==> src/rtl/deser_pkg.sv <==
// Shared definitions for the serial-in/parallel-out deserializer.
//   DESER_WIDTH_DEFAULT : default frame width in bits
//   state_e             : frame FSM state encoding (IDLE / SHIFT)
//   cnt_w()             : bit-counter width for a given frame width
package deser_pkg;

  localparam int unsigned DESER_WIDTH_DEFAULT = 8;

  typedef enum logic {
    ST_IDLE  = 1'b0,
    ST_SHIFT = 1'b1
  } state_e;

  function automatic int unsigned cnt_w(input int unsigned width);
    return $clog2(width);
  endfunction

endpackage

==> src/rtl/deser_out_reg.sv <==
// One-word VALID/READY holding register with sticky overrun flag.
// Ports:
//   C, nR      : clock (rising edge), async active-low reset
//   word_in    : freshly completed word
//   word_done  : word_in is valid this cycle
//   READY      : downstream accepts the held word when VALID=1
//   CLR_OVR    : synchronous clear of OVR (a same-edge overrun wins)
//   Q, VALID   : held word and its valid flag
//   OVR        : sticky flag, a completed word was dropped
module deser_out_reg #(
  parameter int unsigned WIDTH = 8
) (
  input  logic             C,
  input  logic             nR,
  input  logic [WIDTH-1:0] word_in,
  input  logic             word_done,
  input  logic             READY,
  input  logic             CLR_OVR,
  output logic [WIDTH-1:0] Q,
  output logic             VALID,
  output logic             OVR
);

  logic [WIDTH-1:0] q_q;
  logic             valid_q;
  logic             ovr_q;
  logic             accept;
  logic             drop;

  // A new word is taken if the slot is empty or is being drained on this edge.
  always_comb begin
    accept = word_done && (!valid_q || READY);
    drop   = word_done && valid_q && !READY;
  end

  always_ff @(posedge C or negedge nR) begin
    if (!nR) begin
      q_q     <= '0;
      valid_q <= 1'b0;
      ovr_q   <= 1'b0;
    end else begin
      if (accept) begin
        q_q     <= word_in;
        valid_q <= 1'b1;
      end else if (valid_q && READY) begin
        // Q keeps its last value after consumption
        valid_q <= 1'b0;
      end

      if (drop) begin
        ovr_q <= 1'b1;
      end else if (CLR_OVR) begin
        ovr_q <= 1'b0;
      end
    end
  end

  assign Q     = q_q;
  assign VALID = valid_q;
  assign OVR   = ovr_q;

endmodule

==> src/rtl/sipo_deserializer.sv <==
// Serial-in/parallel-out deserializer fed by an upstream D flip-flop.
// Frames start with START (coincident with bit 0) and advance on EN strobes;
// the finished WIDTH-bit word is handed to a VALID/READY holding register.
// Ports:
//   C, nR   : clock (rising edge), async active-low reset
//   D       : serial data bit, sampled only when EN=1
//   EN      : bit strobe
//   START   : frame-start marker (restarts any partial frame)
//   READY   : downstream accept
//   CLR_OVR : synchronous clear of OVR
//   Q       : assembled word, stable while VALID=1
//   VALID   : Q holds an unconsumed word
//   OVR     : sticky overrun flag
//   BUSY    : a frame is in progress
module sipo_deserializer
  import deser_pkg::*;
#(
  parameter int unsigned WIDTH     = DESER_WIDTH_DEFAULT,
  parameter bit          MSB_FIRST = 1'b1
) (
  input  logic             C,
  input  logic             nR,
  input  logic             D,
  input  logic             EN,
  input  logic             START,
  input  logic             READY,
  input  logic             CLR_OVR,
  output logic [WIDTH-1:0] Q,
  output logic             VALID,
  output logic             OVR,
  output logic             BUSY
);

  localparam int unsigned     CW   = cnt_w(WIDTH);
  localparam logic [CW-1:0]   LAST = CW'(WIDTH - 1);

  state_e           state_q, state_d;
  logic [WIDTH-1:0] sr_q, sr_d;
  logic [CW-1:0]    cnt_q, cnt_d;
  logic             busy_q;
  logic             word_done;

  // MSB-first shifts left with the new bit in the LSB; LSB-first shifts right
  // with the new bit in the MSB.
  function automatic logic [WIDTH-1:0] shift_in(input logic [WIDTH-1:0] cur,
                                                input logic              bit_i);
    if (MSB_FIRST) begin
      return {cur[WIDTH-2:0], bit_i};
    end else begin
      return {bit_i, cur[WIDTH-1:1]};
    end
  endfunction

  always_comb begin
    state_d   = state_q;
    sr_d      = sr_q;
    cnt_d     = cnt_q;
    word_done = 1'b0;

    if (EN) begin
      if (START) begin
        // START+EN always opens a fresh frame, discarding any partial one
        sr_d    = shift_in('0, D);
        cnt_d   = CW'(1);
        state_d = ST_SHIFT;
      end else if (state_q == ST_SHIFT) begin
        sr_d = shift_in(sr_q, D);
        if (cnt_q == LAST) begin
          word_done = 1'b1;
          cnt_d     = '0;
          state_d   = ST_IDLE;
        end else begin
          cnt_d = cnt_q + CW'(1);
        end
      end
    end
  end

  always_ff @(posedge C or negedge nR) begin
    if (!nR) begin
      state_q <= ST_IDLE;
      sr_q    <= '0;
      cnt_q   <= '0;
      busy_q  <= 1'b0;
    end else begin
      state_q <= state_d;
      sr_q    <= sr_d;
      cnt_q   <= cnt_d;
      busy_q  <= (state_d == ST_SHIFT);
    end
  end

  assign BUSY = busy_q;

  // The completed word is the shift-register next value, so it lands in the
  // holding register on the same edge that samples the last bit.
  deser_out_reg #(
    .WIDTH (WIDTH)
  ) u_out (
    .C         (C),
    .nR        (nR),
    .word_in   (sr_d),
    .word_done (word_done),
    .READY     (READY),
    .CLR_OVR   (CLR_OVR),
    .Q         (Q),
    .VALID     (VALID),
    .OVR       (OVR)
  );

endmodule

==> config.mk <==
export PLATFORM = asap7
export DESIGN_NAME = sipo_deserializer
export DESIGN_NICKNAME = d
export VERILOG_FILES = /design/src/rtl/deser_pkg.sv /design/src/rtl/deser_out_reg.sv /design/src/rtl/sipo_deserializer.sv
export SDC_FILE = /design/constraint.sdc
export NUM_CORES = 1
export LEC_CHECK = 0
export BUFFER_PORTS_ARGS = -buffer_cell BUFx3_ASAP7_75t_R
export CAP_MARGIN = 20
export CORE_MARGIN = 1.2
export CORE_UTILIZATION = 50
export CORNER = TC
export DETAILED_ROUTE_END_ITERATION = 16
export HOLD_SLACK_MARGIN = 6.0
export PLACE_DENSITY = 0.86
export SYNTH_ARGS = -nofsm -noshare
export SYNTH_HDL_FRONTEND = slang
export SYNTH_SLANG_ARGS = --single-unit
export TNS_END_PERCENT = 1
==> constraint.sdc <==
# times in ps, capacitances in fF
create_clock -name C -period 228 [get_ports C]
set_input_delay 11.4 -clock C [delete_from_list [all_inputs] [get_ports C]]
set_output_delay 11.4 -clock C [all_outputs]
set_load 5 [all_outputs]
==> impl_results.html, run 1 <==
<table>
<tr><th>Metric</th><th>Value</th></tr>
<tr><th colspan="2">Setup path</th></tr>
<tr><td>Instance count on the critical path</td><td>5</td></tr>
<tr><td>Critical Path Source Type</td><td>register</td></tr>
<tr><td>Ordered list of cells on the worst path</td><td>OR3x1 -&gt; OR5x1 -&gt; BUFx6f -&gt; NAND2x1 -&gt; OA21x2</td></tr>
<tr><td>Register-to-Register Path Depth</td><td>5</td></tr>
<tr><td>Data arrival time of the critical path</td><td>between 200 and 300 ps</td></tr>
<tr><td>Maximum fanout count along the critical path</td><td>15</td></tr>
<tr><td>Critical path type</td><td>register to register</td></tr>
<tr><td>CP required</td><td>roughly 260 ps</td></tr>
<tr><td>Kind of cell adding the most delay to the critical path</td><td>simple AND/OR/NAND/NOR gates</td></tr>
<tr><td>Endpoint kind of the worst setup timing path</td><td>register</td></tr>
<tr><td>Combined buffer and inverter count along the critical path</td><td>1</td></tr>
<tr><td>Max incr delay on CP</td><td>between 60 and 70 ps</td></tr>
<tr><td>Slowest cell on the critical path</td><td>DFFASRHQNx1</td></tr>
<tr><th colspan="2">Power and ir drop</th></tr>
<tr><td>Static leakage power</td><td>between 0.01 and 0.015 uW</td></tr>
<tr><td>Final total power</td><td>roughly 430 uW</td></tr>
<tr><td>Worst vdd ir</td><td>11100 uV</td></tr>
<tr><td>Cell Pwr Density</td><td>roughly 21000 nW/um^2</td></tr>
<tr><th colspan="2">Clocking</th></tr>
<tr><td>Cts bufs inserted</td><td>3</td></tr>
<tr><td>CTS tree</td><td>built</td></tr>
<tr><td>Clock sink total</td><td>22</td></tr>
<tr><td>Root Buffer</td><td>BUFx2</td></tr>
<tr><td>CTS H-tree depth</td><td>1</td></tr>
<tr><td>Clock Tree Buf Depth</td><td>2</td></tr>
<tr><td>Post-CTS clock slew at the launch and capture registers of the worst setup and hold paths</td><td>37 ps</td></tr>
<tr><td>Insertion delay to the later sink of the worst-skew pair</td><td>a little under 50 ps</td></tr>
<tr><th colspan="2">Placement</th></tr>
<tr><td>Placed insts</td><td>183</td></tr>
<tr><td>Final weighted congestion in routability-driven placement</td><td>approximately 0.45</td></tr>
<tr><td>I/O Buffers</td><td>17</td></tr>
<tr><td>Dpl hpwl</td><td>between 200 and 250 um</td></tr>
<tr><th colspan="2">GRT</th></tr>
<tr><td>Global route total overflow</td><td>0</td></tr>
<tr><td>Pin count of the biggest net entering global routing</td><td>23</td></tr>
<tr><td>Number of global-route vias before repair</td><td>1055</td></tr>
<tr><td>Global-route wire length before repair</td><td>between 400 and 500 um</td></tr>
<tr><td>Gr usage total</td><td>under 10%</td></tr>
<tr><th colspan="2">Timing</th></tr>
<tr><td>Setup-failing EPs final</td><td>8</td></tr>
<tr><td>Setup repair after global routing missed its margin</td><td>true</td></tr>
<tr><td>Pins over their slew limit</td><td>0</td></tr>
<tr><td>Setup skew after layout</td><td>around 4.8 ps</td></tr>
<tr><td>Aggregate negative setup slack</td><td>-32.0 ps</td></tr>
<tr><td>Hold Fails Final Rpt</td><td>0</td></tr>
<tr><td>Post-layout minimum cycle time</td><td>about 230 ps</td></tr>
<tr><td>Worst relative slew slack</td><td>between 60% and 70%</td></tr>
<tr><td>Portion of the clock cycle consumed by the worst path in the final layout</td><td>103%</td></tr>
<tr><td>Timing-limited maximum frequency</td><td>~4.3 GHz</td></tr>
<tr><td>Actual transition at the worst max-transition pin</td><td>between 90 and 100 ps</td></tr>
<tr><td>Final WS setup</td><td>-6.32 ps</td></tr>
<tr><td>Final-layout worst hold slack</td><td>about 11 ps</td></tr>
<tr><th colspan="2">Route</th></tr>
<tr><td>DRC violations left</td><td>0</td></tr>
<tr><td>Top Layer Used</td><td>M5</td></tr>
<tr><td>Total detailed-routing wirelength</td><td>between 200 and 300 um</td></tr>
<tr><td>Number of vias after detailed routing</td><td>~1100</td></tr>
<tr><td>Detail-routed net length per standard cell</td><td>1.34 um</td></tr>
<tr><td>Via density</td><td>~5.4</td></tr>
<tr><td>Initial DRC count</td><td>between 60 and 70</td></tr>
<tr><td>M2 layer wirelength in the final routing</td><td>95 um</td></tr>
<tr><td>First drt pass iteration count</td><td>2</td></tr>
<tr><td>M4 wire length</td><td>~17 um</td></tr>
<tr><td>Remaining number of nets flagged by the antenna check after routing</td><td>0</td></tr>
<tr><td>WL M3</td><td>between 100 and 150 um</td></tr>
<tr><th colspan="2">Die</th></tr>
<tr><td>Area of the die</td><td>between 60 and 70 um^2</td></tr>
<tr><td>Starting Density</td><td>52.5%</td></tr>
<tr><td>Number of primary I/O pins</td><td>18</td></tr>
<tr><td>Chip Width</td><td>between 8 and 9 um</td></tr>
<tr><td>Height of the die</td><td>about 8.0 um</td></tr>
<tr><td>Number of rows in the core area</td><td>20</td></tr>
<tr><td>Standard cell core area</td><td>around 30 um^2</td></tr>
<tr><th colspan="2">Final layout</th></tr>
<tr><td>Area added between synthesis and finish</td><td>29.6%</td></tr>
<tr><td>Fill cell count</td><td>between 150 and 200</td></tr>
<tr><td>Core utilization of the finished layout</td><td>68.1%</td></tr>
<tr><td>Most used cells in the layout excluding fill and tap cells</td><td>BUFx3, DFFASRHQNx1, TIEHIx1, INVx1, BUFx2</td></tr>
<tr><td>Post-layout instance count excluding filler cells</td><td>201</td></tr>
<tr><td>Number of antenna repair diodes</td><td>0</td></tr>
<tr><td>Final-stage net count</td><td>169</td></tr>
<tr><td>Fraction of layout cells with a size suffix above 1</td><td>approximately 39%</td></tr>
<tr><td>Most common cell after layout, fill and taps aside</td><td>BUFx3</td></tr>
<tr><td>Area taken by flip-flops and latches</td><td>~8.3 um^2</td></tr>
<tr><td>Combined area of the multi-input logic cells</td><td>~5.6 um^2</td></tr>
<tr><th colspan="2">Logic synthesis</th></tr>
<tr><td>Register bit count reported by yosys</td><td>22</td></tr>
<tr><td>Number of warnings printed during yosys synthesis</td><td>1</td></tr>
<tr><td>Netlist area before placement</td><td>~16 um^2</td></tr>
<tr><td>Synth cell types</td><td>22</td></tr>
<tr><td>Synthesized instance count</td><td>106</td></tr>
<tr><td>Average size of a mapped cell</td><td>0.149 um^2</td></tr>
<tr><td>Post-synthesis sequential area ratio</td><td>52.9%</td></tr>
<tr><th colspan="2">Flow run</th></tr>
<tr><td>Max cap viols</td><td>0</td></tr>
<tr><th colspan="2">Run status</th></tr>
<tr><td>Violations in the final reports</td><td>negative setup slack</td></tr>
<tr><td>Result of the run</td><td>complete, but fails checks</td></tr>
<tr><th colspan="2">Hold path</th></tr>
<tr><td>Hold Path Class</td><td>input pin to register</td></tr>
<tr><td>Worst hold path cell count</td><td>4</td></tr>
</table>
[cells by family after synthesis]
group,share of synthesized area [%]
other,0.277
AND/OR/NAND/NOR,15.2
flip-flops,52.9
AO/OA/AOI/OAI,20.0
buffers and inverters,11.6
[worst paths after layout]
check                          from          to  slack [ps]
max                        cnt_q[2]  u_out.Q[6]          -6
min                              EN    cnt_q[1]          11
max reg2reg                cnt_q[2]  u_out.Q[6]          -6
min reg2reg                 sr_q[7]     sr_q[7]          55
max in group asynchronous        nR    cnt_q[1]         185
min in group asynchronous        nR        BUSY          13
[synth_stat cells]
cell type    count  area share (%)
DFFASRHQNx1     22              53
INVx1           19             5.3
NAND2x1         10             5.5
OA21x2          10             6.5
OAI22x1          6             5.5
NOR2x1           4             2.2
OR3x1            4             2.2
AND2x2           3             1.7
AO21x1           3             1.7
AOI21x1          3             2.2
BUFx2            3             1.4
BUFx3            3             1.7
OA211x2          3             2.2
AND3x1           2             1.1
AO221x1          2             1.8
INVx2            2            0.74
OR2x2            2             1.1
BUFx12f          1             1.7
BUFx6f           1            0.92
OR4x1            1            0.65
OR5x1            1            0.74
TIEHIx1          1            0.28
[stage by stage]
stage,setup WS [ps],instance area (um^2)
global route,-10.4,20.4
finish,-6.32,20.4
CTS,-4.35,20.4
floorplan,-22.1,16.7
detailed placement,-2.23,19.1
global placement,2.17,19.1
[flip-flops by register name, indices dropped and copies added, names as in the netlist]
register / count
u_out.Q: 8
BUSY: 1
u_out.OVR: 1
u_out.VALID: 1
cnt_q: 3
sr_q: 8
[report_power, final]
group	internal, uW	switching (uW)
Combinational	102	109
Sequential	144	25.6
Clock	15.5	35.6
[cell type report]
cell class / count / share of cell area [%]
multi-input cells: 54 / 27.2
flip-flops and latches: 22 / 40.8
clock buffers: 3 / 1.07
tie cells: 22 / 4.71
clock inverters: 1 / 0.357
repair buffers: 38 / 15.5
inverters: 21 / 4.64
well taps: 40 / 5.71
[layer usage]
layer	track usage, %	vias to the layer above
M1	-	426
M2	10.9	587
M3	11.1	50
M4	0.992	16
M5	3.17	0
M6	0	0
M7	0	-
[worst reg2reg max path, stage by stage, from the launching register on]
cell         delay (ps)
DFFASRHQNx1          67
OR3x1                35
OR5x1                50
BUFx6f               26
NAND2x1              18
OA21x2               23
[timing repair]
action / 4_1_cts / 5_1_grt
endpoints found under the setup margin: 8 / 8
resized for setup: 0 / 0
setup buffers: 0 / 0
hold endpoints to repair: 34 / 0
hold buffers: 14 / 0
No activity file was read; power rests on OpenSTA's default activity.
==> run 2: changes to the inputs <==
--- a/config.mk
+++ b/config.mk
@@ -5,14 +5,15 @@
 export SDC_FILE = /design/constraint.sdc
 export NUM_CORES = 1
 export LEC_CHECK = 0
+export ABC_AREA = 1
 export BUFFER_PORTS_ARGS = -buffer_cell BUFx3_ASAP7_75t_R
 export CAP_MARGIN = 20
-export CORE_MARGIN = 1.2
-export CORE_UTILIZATION = 50
+export CORE_MARGIN = 2
+export CORE_UTILIZATION = 52
 export CORNER = TC
 export DETAILED_ROUTE_END_ITERATION = 16
 export HOLD_SLACK_MARGIN = 6.0
-export PLACE_DENSITY = 0.86
+export PLACE_DENSITY = 0.88
 export SYNTH_ARGS = -nofsm -noshare
 export SYNTH_HDL_FRONTEND = slang
 export SYNTH_SLANG_ARGS = --single-unit
==> impl_results.html, run 2 <==
<table>
<tr><th>Metric</th><th>Value</th></tr>
<tr><th colspan="2">Die</th></tr>
<tr><td>Chip Width</td><td>between 10 and 15 um</td></tr>
<tr><td>Number of rows in the core area</td><td>21</td></tr>
<tr><td>Standard cell core area</td><td>~34 um^2</td></tr>
<tr><td>Area of the die</td><td>around 100 um^2</td></tr>
<tr><td>Number of primary I/O pins</td><td>18</td></tr>
<tr><td>Height of the die</td><td>approximately 10 um</td></tr>
<tr><td>Starting Density</td><td>56.0%</td></tr>
<tr><th colspan="2">GRT</th></tr>
<tr><td>Global route total overflow</td><td>0</td></tr>
<tr><td>Global-route wire length before repair</td><td>around 550 um</td></tr>
<tr><td>Pin count of the biggest net entering global routing</td><td>23</td></tr>
<tr><td>Gr usage total</td><td>4.22%</td></tr>
<tr><td>Number of global-route vias before repair</td><td>roughly 1200</td></tr>
<tr><th colspan="2">Logic synthesis</th></tr>
<tr><td>Post-synthesis sequential area ratio</td><td>between 40% and 50%</td></tr>
<tr><td>Top-area cell type share of the netlist area</td><td>roughly 44%</td></tr>
<tr><td>Synth cell types</td><td>23</td></tr>
<tr><td>Synthesized instance count</td><td>between 100 and 150</td></tr>
<tr><td>Netlist area before placement</td><td>roughly 19 um^2</td></tr>
<tr><td>Post-synthesis cell type with the largest combined area</td><td>DFFASRHQNx1</td></tr>
<tr><td>Register bit count reported by yosys</td><td>22</td></tr>
<tr><td>Leading cell types by count after synthesis</td><td>NAND2x1, DFFASRHQNx1, INVx1, NOR2x1, OAI21x1</td></tr>
<tr><td>Dominant register cell in the synthesized netlist</td><td>DFFASRHQNx1</td></tr>
<tr><td>Post-synth ARST share</td><td>100%</td></tr>
<tr><td>Number of warnings printed during yosys synthesis</td><td>1</td></tr>
<tr><td>Average size of a mapped cell</td><td>roughly 0.15 um^2</td></tr>
<tr><td>Top area cells in the synthesized netlist</td><td>DFFASRHQNx1, NAND2x1, OAI21x1</td></tr>
<tr><td>Most frequent cell after synthesis</td><td>NAND2x1</td></tr>
<tr><th colspan="2">Clocking</th></tr>
<tr><td>Post-CTS clock slew at the launch and capture registers of the worst setup and hold paths</td><td>around 38 ps</td></tr>
<tr><td>Cts bufs inserted</td><td>3</td></tr>
<tr><td>Post-CTS resize count</td><td>0</td></tr>
<tr><td>CTS tree</td><td>built</td></tr>
<tr><td>Clock Tree Buf Depth</td><td>2</td></tr>
<tr><td>Insertion delay to the later sink of the worst-skew pair</td><td>between 40 and 50 ps</td></tr>
<tr><td>Root Buffer</td><td>BUFx2</td></tr>
<tr><td>Clock sink total</td><td>22</td></tr>
<tr><td>CTS H-tree depth</td><td>1</td></tr>
<tr><th colspan="2">Setup path</th></tr>
<tr><td>Critical Path Source Type</td><td>register</td></tr>
<tr><td>Slack of the worst reg-to-reg path</td><td>around 7.7 ps</td></tr>
<tr><td>Critical path type</td><td>register to register</td></tr>
<tr><td>CP required</td><td>around 260 ps</td></tr>
<tr><td>Endpoint kind of the worst setup timing path</td><td>register</td></tr>
<tr><td>Maximum fanout count along the critical path</td><td>6</td></tr>
<tr><td>Data arrival time of the critical path</td><td>~260 ps</td></tr>
<tr><th colspan="2">Power and ir drop</th></tr>
<tr><td>Worst vdd ir</td><td>between 4000 and 5000 uV</td></tr>
<tr><td>Switching part of the total</td><td>42.0%</td></tr>
<tr><td>Comb pwr share</td><td>48.4%</td></tr>
<tr><td>Internal power</td><td>between 200 and 250 uW</td></tr>
<tr><td>Psw</td><td>~170 uW</td></tr>
<tr><td>Final total power</td><td>396 uW</td></tr>
<tr><td>Static leakage power</td><td>0.0178 uW</td></tr>
<tr><td>Share of power burned in the clock network</td><td>around 16%</td></tr>
<tr><td>Sequential share of power</td><td>a little over a third</td></tr>
<tr><td>Cell Pwr Density</td><td>about 17000 nW/um^2</td></tr>
<tr><th colspan="2">Timing</th></tr>
<tr><td>Worst relative slew slack</td><td>approximately 70%</td></tr>
<tr><td>Post-layout minimum cycle time</td><td>220 ps</td></tr>
<tr><td>Pins over their slew limit</td><td>0</td></tr>
<tr><td>Setup skew after layout</td><td>4.57 ps</td></tr>
<tr><td>Setup-failing EPs final</td><td>0</td></tr>
<tr><td>Timing-limited maximum frequency</td><td>between 4 and 5 GHz</td></tr>
<tr><td>Aggregate negative setup slack</td><td>0 ps</td></tr>
<tr><td>Hold Fails Final Rpt</td><td>0</td></tr>
<tr><td>Final WS setup</td><td>a little under 8 ps</td></tr>
<tr><td>Setup repair after global routing missed its margin</td><td>false</td></tr>
<tr><td>Portion of the clock cycle consumed by the worst path in the final layout</td><td>between 90% and 100%</td></tr>
<tr><td>Actual transition at the worst max-transition pin</td><td>95.8 ps</td></tr>
<tr><th colspan="2">Final layout</th></tr>
<tr><td>Final-stage net count</td><td>195</td></tr>
<tr><td>Most common cell after layout, fill and taps aside</td><td>NAND2x1</td></tr>
<tr><td>Core utilization of the finished layout</td><td>a little over two thirds</td></tr>
<tr><td>Most used cells in the layout excluding fill and tap cells</td><td>NAND2x1, DFFASRHQNx1, TIEHIx1, INVx1, BUFx3</td></tr>
<tr><td>Fraction of layout cells with a size suffix above 1</td><td>between 30% and 40%</td></tr>
<tr><td>Area taken by flip-flops and latches</td><td>between 8 and 9 um^2</td></tr>
<tr><td>Number of antenna repair diodes</td><td>0</td></tr>
<tr><td>Combined area of the multi-input logic cells</td><td>8.79 um^2</td></tr>
<tr><td>Fill cell count</td><td>160</td></tr>
<tr><td>Area added between synthesis and finish</td><td>25.9%</td></tr>
<tr><th colspan="2">Placement</th></tr>
<tr><td>Dpl hpwl</td><td>approximately 260 um</td></tr>
<tr><td>I/O Buffers</td><td>17</td></tr>
<tr><td>Final weighted congestion in routability-driven placement</td><td>between 0.5 and 0.6</td></tr>
<tr><td>Post-Place Worst Slack</td><td>14.0 ps</td></tr>
<tr><th colspan="2">Route</th></tr>
<tr><td>WL M3</td><td>approximately 180 um</td></tr>
<tr><td>Total detailed-routing wirelength</td><td>around 330 um</td></tr>
<tr><td>Detail-routed net length per standard cell</td><td>between 1 and 1.5 um</td></tr>
<tr><td>DRC violations left</td><td>0</td></tr>
<tr><td>Remaining number of nets flagged by the antenna check after routing</td><td>0</td></tr>
<tr><td>M4 wire length</td><td>approximately 24 um</td></tr>
<tr><td>Number of vias after detailed routing</td><td>approximately 1300</td></tr>
<tr><td>M2 layer wirelength in the final routing</td><td>about 120 um</td></tr>
<tr><td>Via density</td><td>roughly 5.6</td></tr>
<tr><td>Initial DRC count</td><td>31</td></tr>
<tr><td>First drt pass iteration count</td><td>2</td></tr>
<tr><th colspan="2">Hold path</th></tr>
<tr><td>Hold Path Class</td><td>input pin to register</td></tr>
<tr><th colspan="2">Run status</th></tr>
<tr><td>Result of the run</td><td>finished, final reports clean</td></tr>
<tr><th colspan="2">Flow run</th></tr>
<tr><td>Max cap viols</td><td>0</td></tr>
</table>
run 2: cell count changes in the layout (fill, tap and decap cells not counted), sizes merged, moves of 3 or more:
cell,change
NAND2,+14
AOI21,+4
OA211,-3
NOR2,+19
OR3,-4
OAI21,+12
OAI22,-5
OA21,-10
run 2: what timing repair did:
action | 4_1_cts | 5_1_grt
hold buffers | 14 | 1
setup buffers | 0 | 1
hold endpoints to repair | 35 | 2
setup endpoints to repair | 0 | 1
run 2: final cells by class:
type | instances | area share [%]
repair buffers | 35 | 12.2
clock buffers | 4 | 1.66
flip-flops and latches | 22 | 35.1
well taps | 42 | 5.16
inverters | 23 | 4.79
tie cells | 22 | 4.05
multi-input cells | 81 | 37.0
run 2: path summary, 6_finish.rpt:
check,start,endpoint,cells after the start
max,BUSY,sr_q[0],6
min reg2reg,u_out.Q[0],u_out.Q[0],3
max reg2reg,BUSY,sr_q[0],6
max in group asynchronous,nR,sr_q[7],4
min,EN,sr_q[1],5
min in group asynchronous,nR,u_out.Q[2],4
run 2: power by group through the flow:
stage / Sequential (uW) / Clock [uW] / Combinational, uW
after floorplan: 143 / 0 / 146
after global placement: 144 / 0 / 184
after detailed placement: 145 / 0 / 187
after CTS: 142 / 63.4 / 192
after global routing: 143 / 66.9 / 199
final: 142 / 62.9 / 192
run 2: metrics by stage:
| stage | hold slack, ps | instance area [um^2] | instances |
|---|---|---|---|
| final | 12.7 | 23.8 | 229 |
| after CTS | 7.41 | 23.6 | 227 |
| after floorplan | -9.76 | 19.8 | 151 |
| after global routing | 10.3 | 23.8 | 229 |
| after global placement | 19.5 | 22.2 | 209 |
| after detailed placement | 19.4 | 22.2 | 209 |
run 2: worst max-delay path, cell delays in order (launching register included):
cell,delay [ps]
DFFASRHQNx1,82
INVx2,30
OAI21x1,27
NAND2x1,22
OAI21x1,18
INVx1,12
BUFx2,18
run 2: logic make-up after synthesis:
logic type                after synthesis  synth area share (%)
and+or+nand+nor                        55                  30.5
buffers and inverters                  26                  8.96
AOI/OAI and AO/OA                      25                  15.2
DFF                                    22                  44.2
xor gates and xnor gates                1                 0.850
other                                   1                 0.232
run 2: per-layer routing:
metal,track usage (%),share of wire [%],up-vias
M1,-,-,486
M2,8.90,36,718
M3,8.97,53,67
M4,1.38,7.2,15
M5,1.17,3.3,0
M6,0,0,0
M7,0,0,-
==> run 3: changes to the inputs <==
--- a/config.mk
+++ b/config.mk
@@ -9,11 +9,11 @@
 export BUFFER_PORTS_ARGS = -buffer_cell BUFx3_ASAP7_75t_R
 export CAP_MARGIN = 20
 export CORE_MARGIN = 2
-export CORE_UTILIZATION = 52
+export CORE_UTILIZATION = 45
 export CORNER = TC
 export DETAILED_ROUTE_END_ITERATION = 16
 export HOLD_SLACK_MARGIN = 6.0
-export PLACE_DENSITY = 0.88
+export PLACE_DENSITY = 0.77
 export SYNTH_ARGS = -nofsm -noshare
 export SYNTH_HDL_FRONTEND = slang
 export SYNTH_SLANG_ARGS = --single-unit
==> constraint.sdc (replaced) <==
# times in ps, capacitances in fF
create_clock -name C -period 255 [get_ports C]
set_input_delay 12.75 -clock C [delete_from_list [all_inputs] [get_ports C]]
set_output_delay 12.75 -clock C [all_outputs]
set_load 5 [all_outputs]
==> impl_results.html, run 3 (synthesis gave the netlist of run 2 again) <==
<table>
<tr><th>Metric</th><th>Value</th></tr>
<tr><th colspan="2">Setup path</th></tr>
<tr><td>Max incr delay on CP</td><td>~84 ps</td></tr>
<tr><td>Combined buffer and inverter count along the critical path</td><td>2</td></tr>
<tr><td>Slowest cell on the critical path</td><td>DFFASRHQNx1</td></tr>
<tr><td>Data arrival time of the critical path</td><td>approximately 270 ps</td></tr>
<tr><td>Register-to-Register Path Depth</td><td>6</td></tr>
<tr><td>Endpoint kind of the worst setup timing path</td><td>register</td></tr>
<tr><td>Critical path type</td><td>register to register</td></tr>
<tr><td>Worst reg2reg path endpoint</td><td>u_out.Q[0]</td></tr>
<tr><td>Beginning of the worst register-to-register path</td><td>BUSY</td></tr>
<tr><td>Critical Path Source Type</td><td>register</td></tr>
<tr><td>Slack of the worst reg-to-reg path</td><td>just over 20 ps</td></tr>
<tr><td>CP required</td><td>a little under 300 ps</td></tr>
<tr><td>Maximum fanout count along the critical path</td><td>7</td></tr>
<tr><td>Kind of cell adding the most delay to the critical path</td><td>flip-flops</td></tr>
<tr><td>Ordered list of cells on the worst path</td><td>INVx2 -&gt; OAI21x1 -&gt; NAND2x1 -&gt; OAI21x1 -&gt; OAI21x1 -&gt; BUFx2</td></tr>
<tr><td>Most numerous cell on the critical path</td><td>OAI21x1</td></tr>
<tr><th colspan="2">Hold path</th></tr>
<tr><td>Source of the worst hold timing path</td><td>EN</td></tr>
<tr><td>Hold Path Class</td><td>input pin to register</td></tr>
<tr><td>Worst hold path cell count</td><td>3</td></tr>
<tr><td>Worst-case hold path end point</td><td>BUSY</td></tr>
<tr><th colspan="2">Timing</th></tr>
<tr><td>Post-layout minimum cycle time</td><td>235 ps</td></tr>
<tr><td>Pins over their slew limit</td><td>0</td></tr>
<tr><td>Hold Fails Final Rpt</td><td>0</td></tr>
<tr><td>Final WS setup</td><td>slightly above 20 ps</td></tr>
<tr><td>Setup-failing EPs final</td><td>0</td></tr>
<tr><td>Portion of the clock cycle consumed by the worst path in the final layout</td><td>about 92%</td></tr>
<tr><td>Setup skew after layout</td><td>between 4 and 5 ps</td></tr>
<tr><td>Actual transition at the worst max-transition pin</td><td>just under 100 ps</td></tr>
<tr><td>Aggregate negative setup slack</td><td>0 ps</td></tr>
<tr><td>Worst relative slew slack</td><td>between 60% and 70%</td></tr>
<tr><td>Setup repair after global routing missed its margin</td><td>false</td></tr>
<tr><td>Timing-limited maximum frequency</td><td>~4.3 GHz</td></tr>
<tr><th colspan="2">Final layout</th></tr>
<tr><td>Combined area of the multi-input logic cells</td><td>between 8 and 9 um^2</td></tr>
<tr><td>Area taken by flip-flops and latches</td><td>approximately 8.3 um^2</td></tr>
<tr><td>Core utilization of the finished layout</td><td>approximately three fifths</td></tr>
<tr><td>Number of antenna repair diodes</td><td>0</td></tr>
<tr><td>Fraction of layout cells with a size suffix above 1</td><td>between 20% and 30%</td></tr>
<tr><td>Area added between synthesis and finish</td><td>24.0%</td></tr>
<tr><td>Most common cell after layout, fill and taps aside</td><td>NAND2x1</td></tr>
<tr><td>Fill cell count</td><td>between 200 and 250</td></tr>
<tr><td>Final-stage net count</td><td>between 150 and 200</td></tr>
<tr><td>Most used cells in the layout excluding fill and tap cells</td><td>NAND2x1, DFFASRHQNx1, TIEHIx1, INVx1, BUFx3</td></tr>
<tr><th colspan="2">Route</th></tr>
<tr><td>Total detailed-routing wirelength</td><td>just over 300 um</td></tr>
<tr><td>M4 wire length</td><td>33 um</td></tr>
<tr><td>Initial DRC count</td><td>between 40 and 50</td></tr>
<tr><td>Top Layer Used</td><td>M5</td></tr>
<tr><td>Remaining number of nets flagged by the antenna check after routing</td><td>0</td></tr>
<tr><td>WL M3</td><td>~160 um</td></tr>
<tr><td>Number of vias after detailed routing</td><td>~1200</td></tr>
<tr><td>M2 layer wirelength in the final routing</td><td>~110 um</td></tr>
<tr><td>First drt pass iteration count</td><td>2</td></tr>
<tr><td>Detail-routed net length per standard cell</td><td>about 1.3 um</td></tr>
<tr><td>Via density</td><td>5.26</td></tr>
<tr><td>DRC violations left</td><td>0</td></tr>
<tr><th colspan="2">GRT</th></tr>
<tr><td>Global-route wire length before repair</td><td>527 um</td></tr>
<tr><td>Gr usage total</td><td>3.63%</td></tr>
<tr><td>Number of global-route vias before repair</td><td>1185</td></tr>
<tr><td>Pin count of the biggest net entering global routing</td><td>23</td></tr>
<tr><td>Global route total overflow</td><td>0</td></tr>
<tr><th colspan="2">Clocking</th></tr>
<tr><td>CTS tree</td><td>built</td></tr>
<tr><td>Root Buffer</td><td>BUFx2</td></tr>
<tr><td>Clock sink total</td><td>22</td></tr>
<tr><td>Cts bufs inserted</td><td>3</td></tr>
<tr><td>Post-CTS clock slew at the launch and capture registers of the worst setup and hold paths</td><td>roughly 36 ps</td></tr>
<tr><td>Clock Tree Buf Depth</td><td>2</td></tr>
<tr><td>CTS H-tree depth</td><td>1</td></tr>
<tr><td>Post-CTS setup buffers</td><td>0</td></tr>
<tr><td>Insertion delay to the later sink of the worst-skew pair</td><td>roughly 48 ps</td></tr>
<tr><th colspan="2">Placement</th></tr>
<tr><td>Final weighted congestion in routability-driven placement</td><td>approximately 0.53</td></tr>
<tr><td>Post-Place Worst Slack</td><td>about 32 ps</td></tr>
<tr><td>Dpl hpwl</td><td>approximately 240 um</td></tr>
<tr><td>I/O Buffers</td><td>17</td></tr>
<tr><th colspan="2">Power and ir drop</th></tr>
<tr><td>Worst vdd ir</td><td>approximately 3200 uV</td></tr>
<tr><td>Final total power</td><td>337 uW</td></tr>
<tr><td>Cell Pwr Density</td><td>14400 nW/um^2</td></tr>
<tr><td>Static leakage power</td><td>roughly 0.017 uW</td></tr>
<tr><th colspan="2">Flow run</th></tr>
<tr><td>Max cap viols</td><td>0</td></tr>
<tr><th colspan="2">Die</th></tr>
<tr><td>Starting Density</td><td>between 40% and 50%</td></tr>
<tr><td>Number of rows in the core area</td><td>23</td></tr>
<tr><td>Number of primary I/O pins</td><td>18</td></tr>
<tr><td>Standard cell core area</td><td>roughly 40 um^2</td></tr>
<tr><td>Area of the die</td><td>between 100 and 150 um^2</td></tr>
<tr><td>Height of the die</td><td>10.5 um</td></tr>
<tr><td>Chip Width</td><td>approximately 10 um</td></tr>
<tr><th colspan="2">Run status</th></tr>
<tr><td>Result of the run</td><td>finished, final reports clean</td></tr>
</table>
## run 3: metrics by stage
step | cell area, um^2 | instances | hold WS, ps
after floorplan | 19.8 | 151 | -8.41
after global placement | 22.2 | 213 | 21.1
after detailed placement | 22.2 | 213 | 21.5
after CTS | 23.4 | 229 | 8.21
after global routing | 23.4 | 229 | 7.23
final | 23.4 | 229 | 8.93
## run 3: routing by layer
layer	global-route usage, %	up-vias
M6	0	0
M2	7.15	659
M5	0.750	0
M7	0	-
M4	2.11	9
M3	7.59	57
M1	-	479
## run 3: where the power goes
group	switching, uW	internal, uW
combinational	102	66.9
sequential	13.8	113
clock	30.1	12.4
total	146	192
## run 3: final cells by class
cell class | instances | area share [%]
timing repair buffer | 32 | 11.2
multi-input combinational | 81 | 37.6
clock buffer | 3 | 0.935
tie | 22 | 4.11
tap | 46 | 5.73
sequential | 22 | 35.6
inverter | 23 | 4.86
## run 3: worst max path at each step
stage / startpoint / end / cells past startpoint
2_1_floorplan: u_out.VALID / u_out.Q[2] / 5
3_3_place_gp: BUSY / u_out.Q[5] / 6
3_5_place_dp: BUSY / u_out.Q[5] / 6
4_1_cts: BUSY / u_out.Q[0] / 6
5_1_grt: BUSY / u_out.Q[0] / 6
6_report: BUSY / u_out.Q[0] / 6
## run 3: what timing repair did
action | CTS | global route
hold endpoints to repair | 35 | 0
hold buffers | 13 | 0
gates resized for setup | 0 | 0
## run 3: worst register-to-register path, stage delays in order, from the launching register on
cell and delay (ps):
DFFASRHQNx1 84, INVx2 33, OAI21x1 28, NAND2x1 22, OAI21x1 18, OAI21x1 15
BUFx2 20
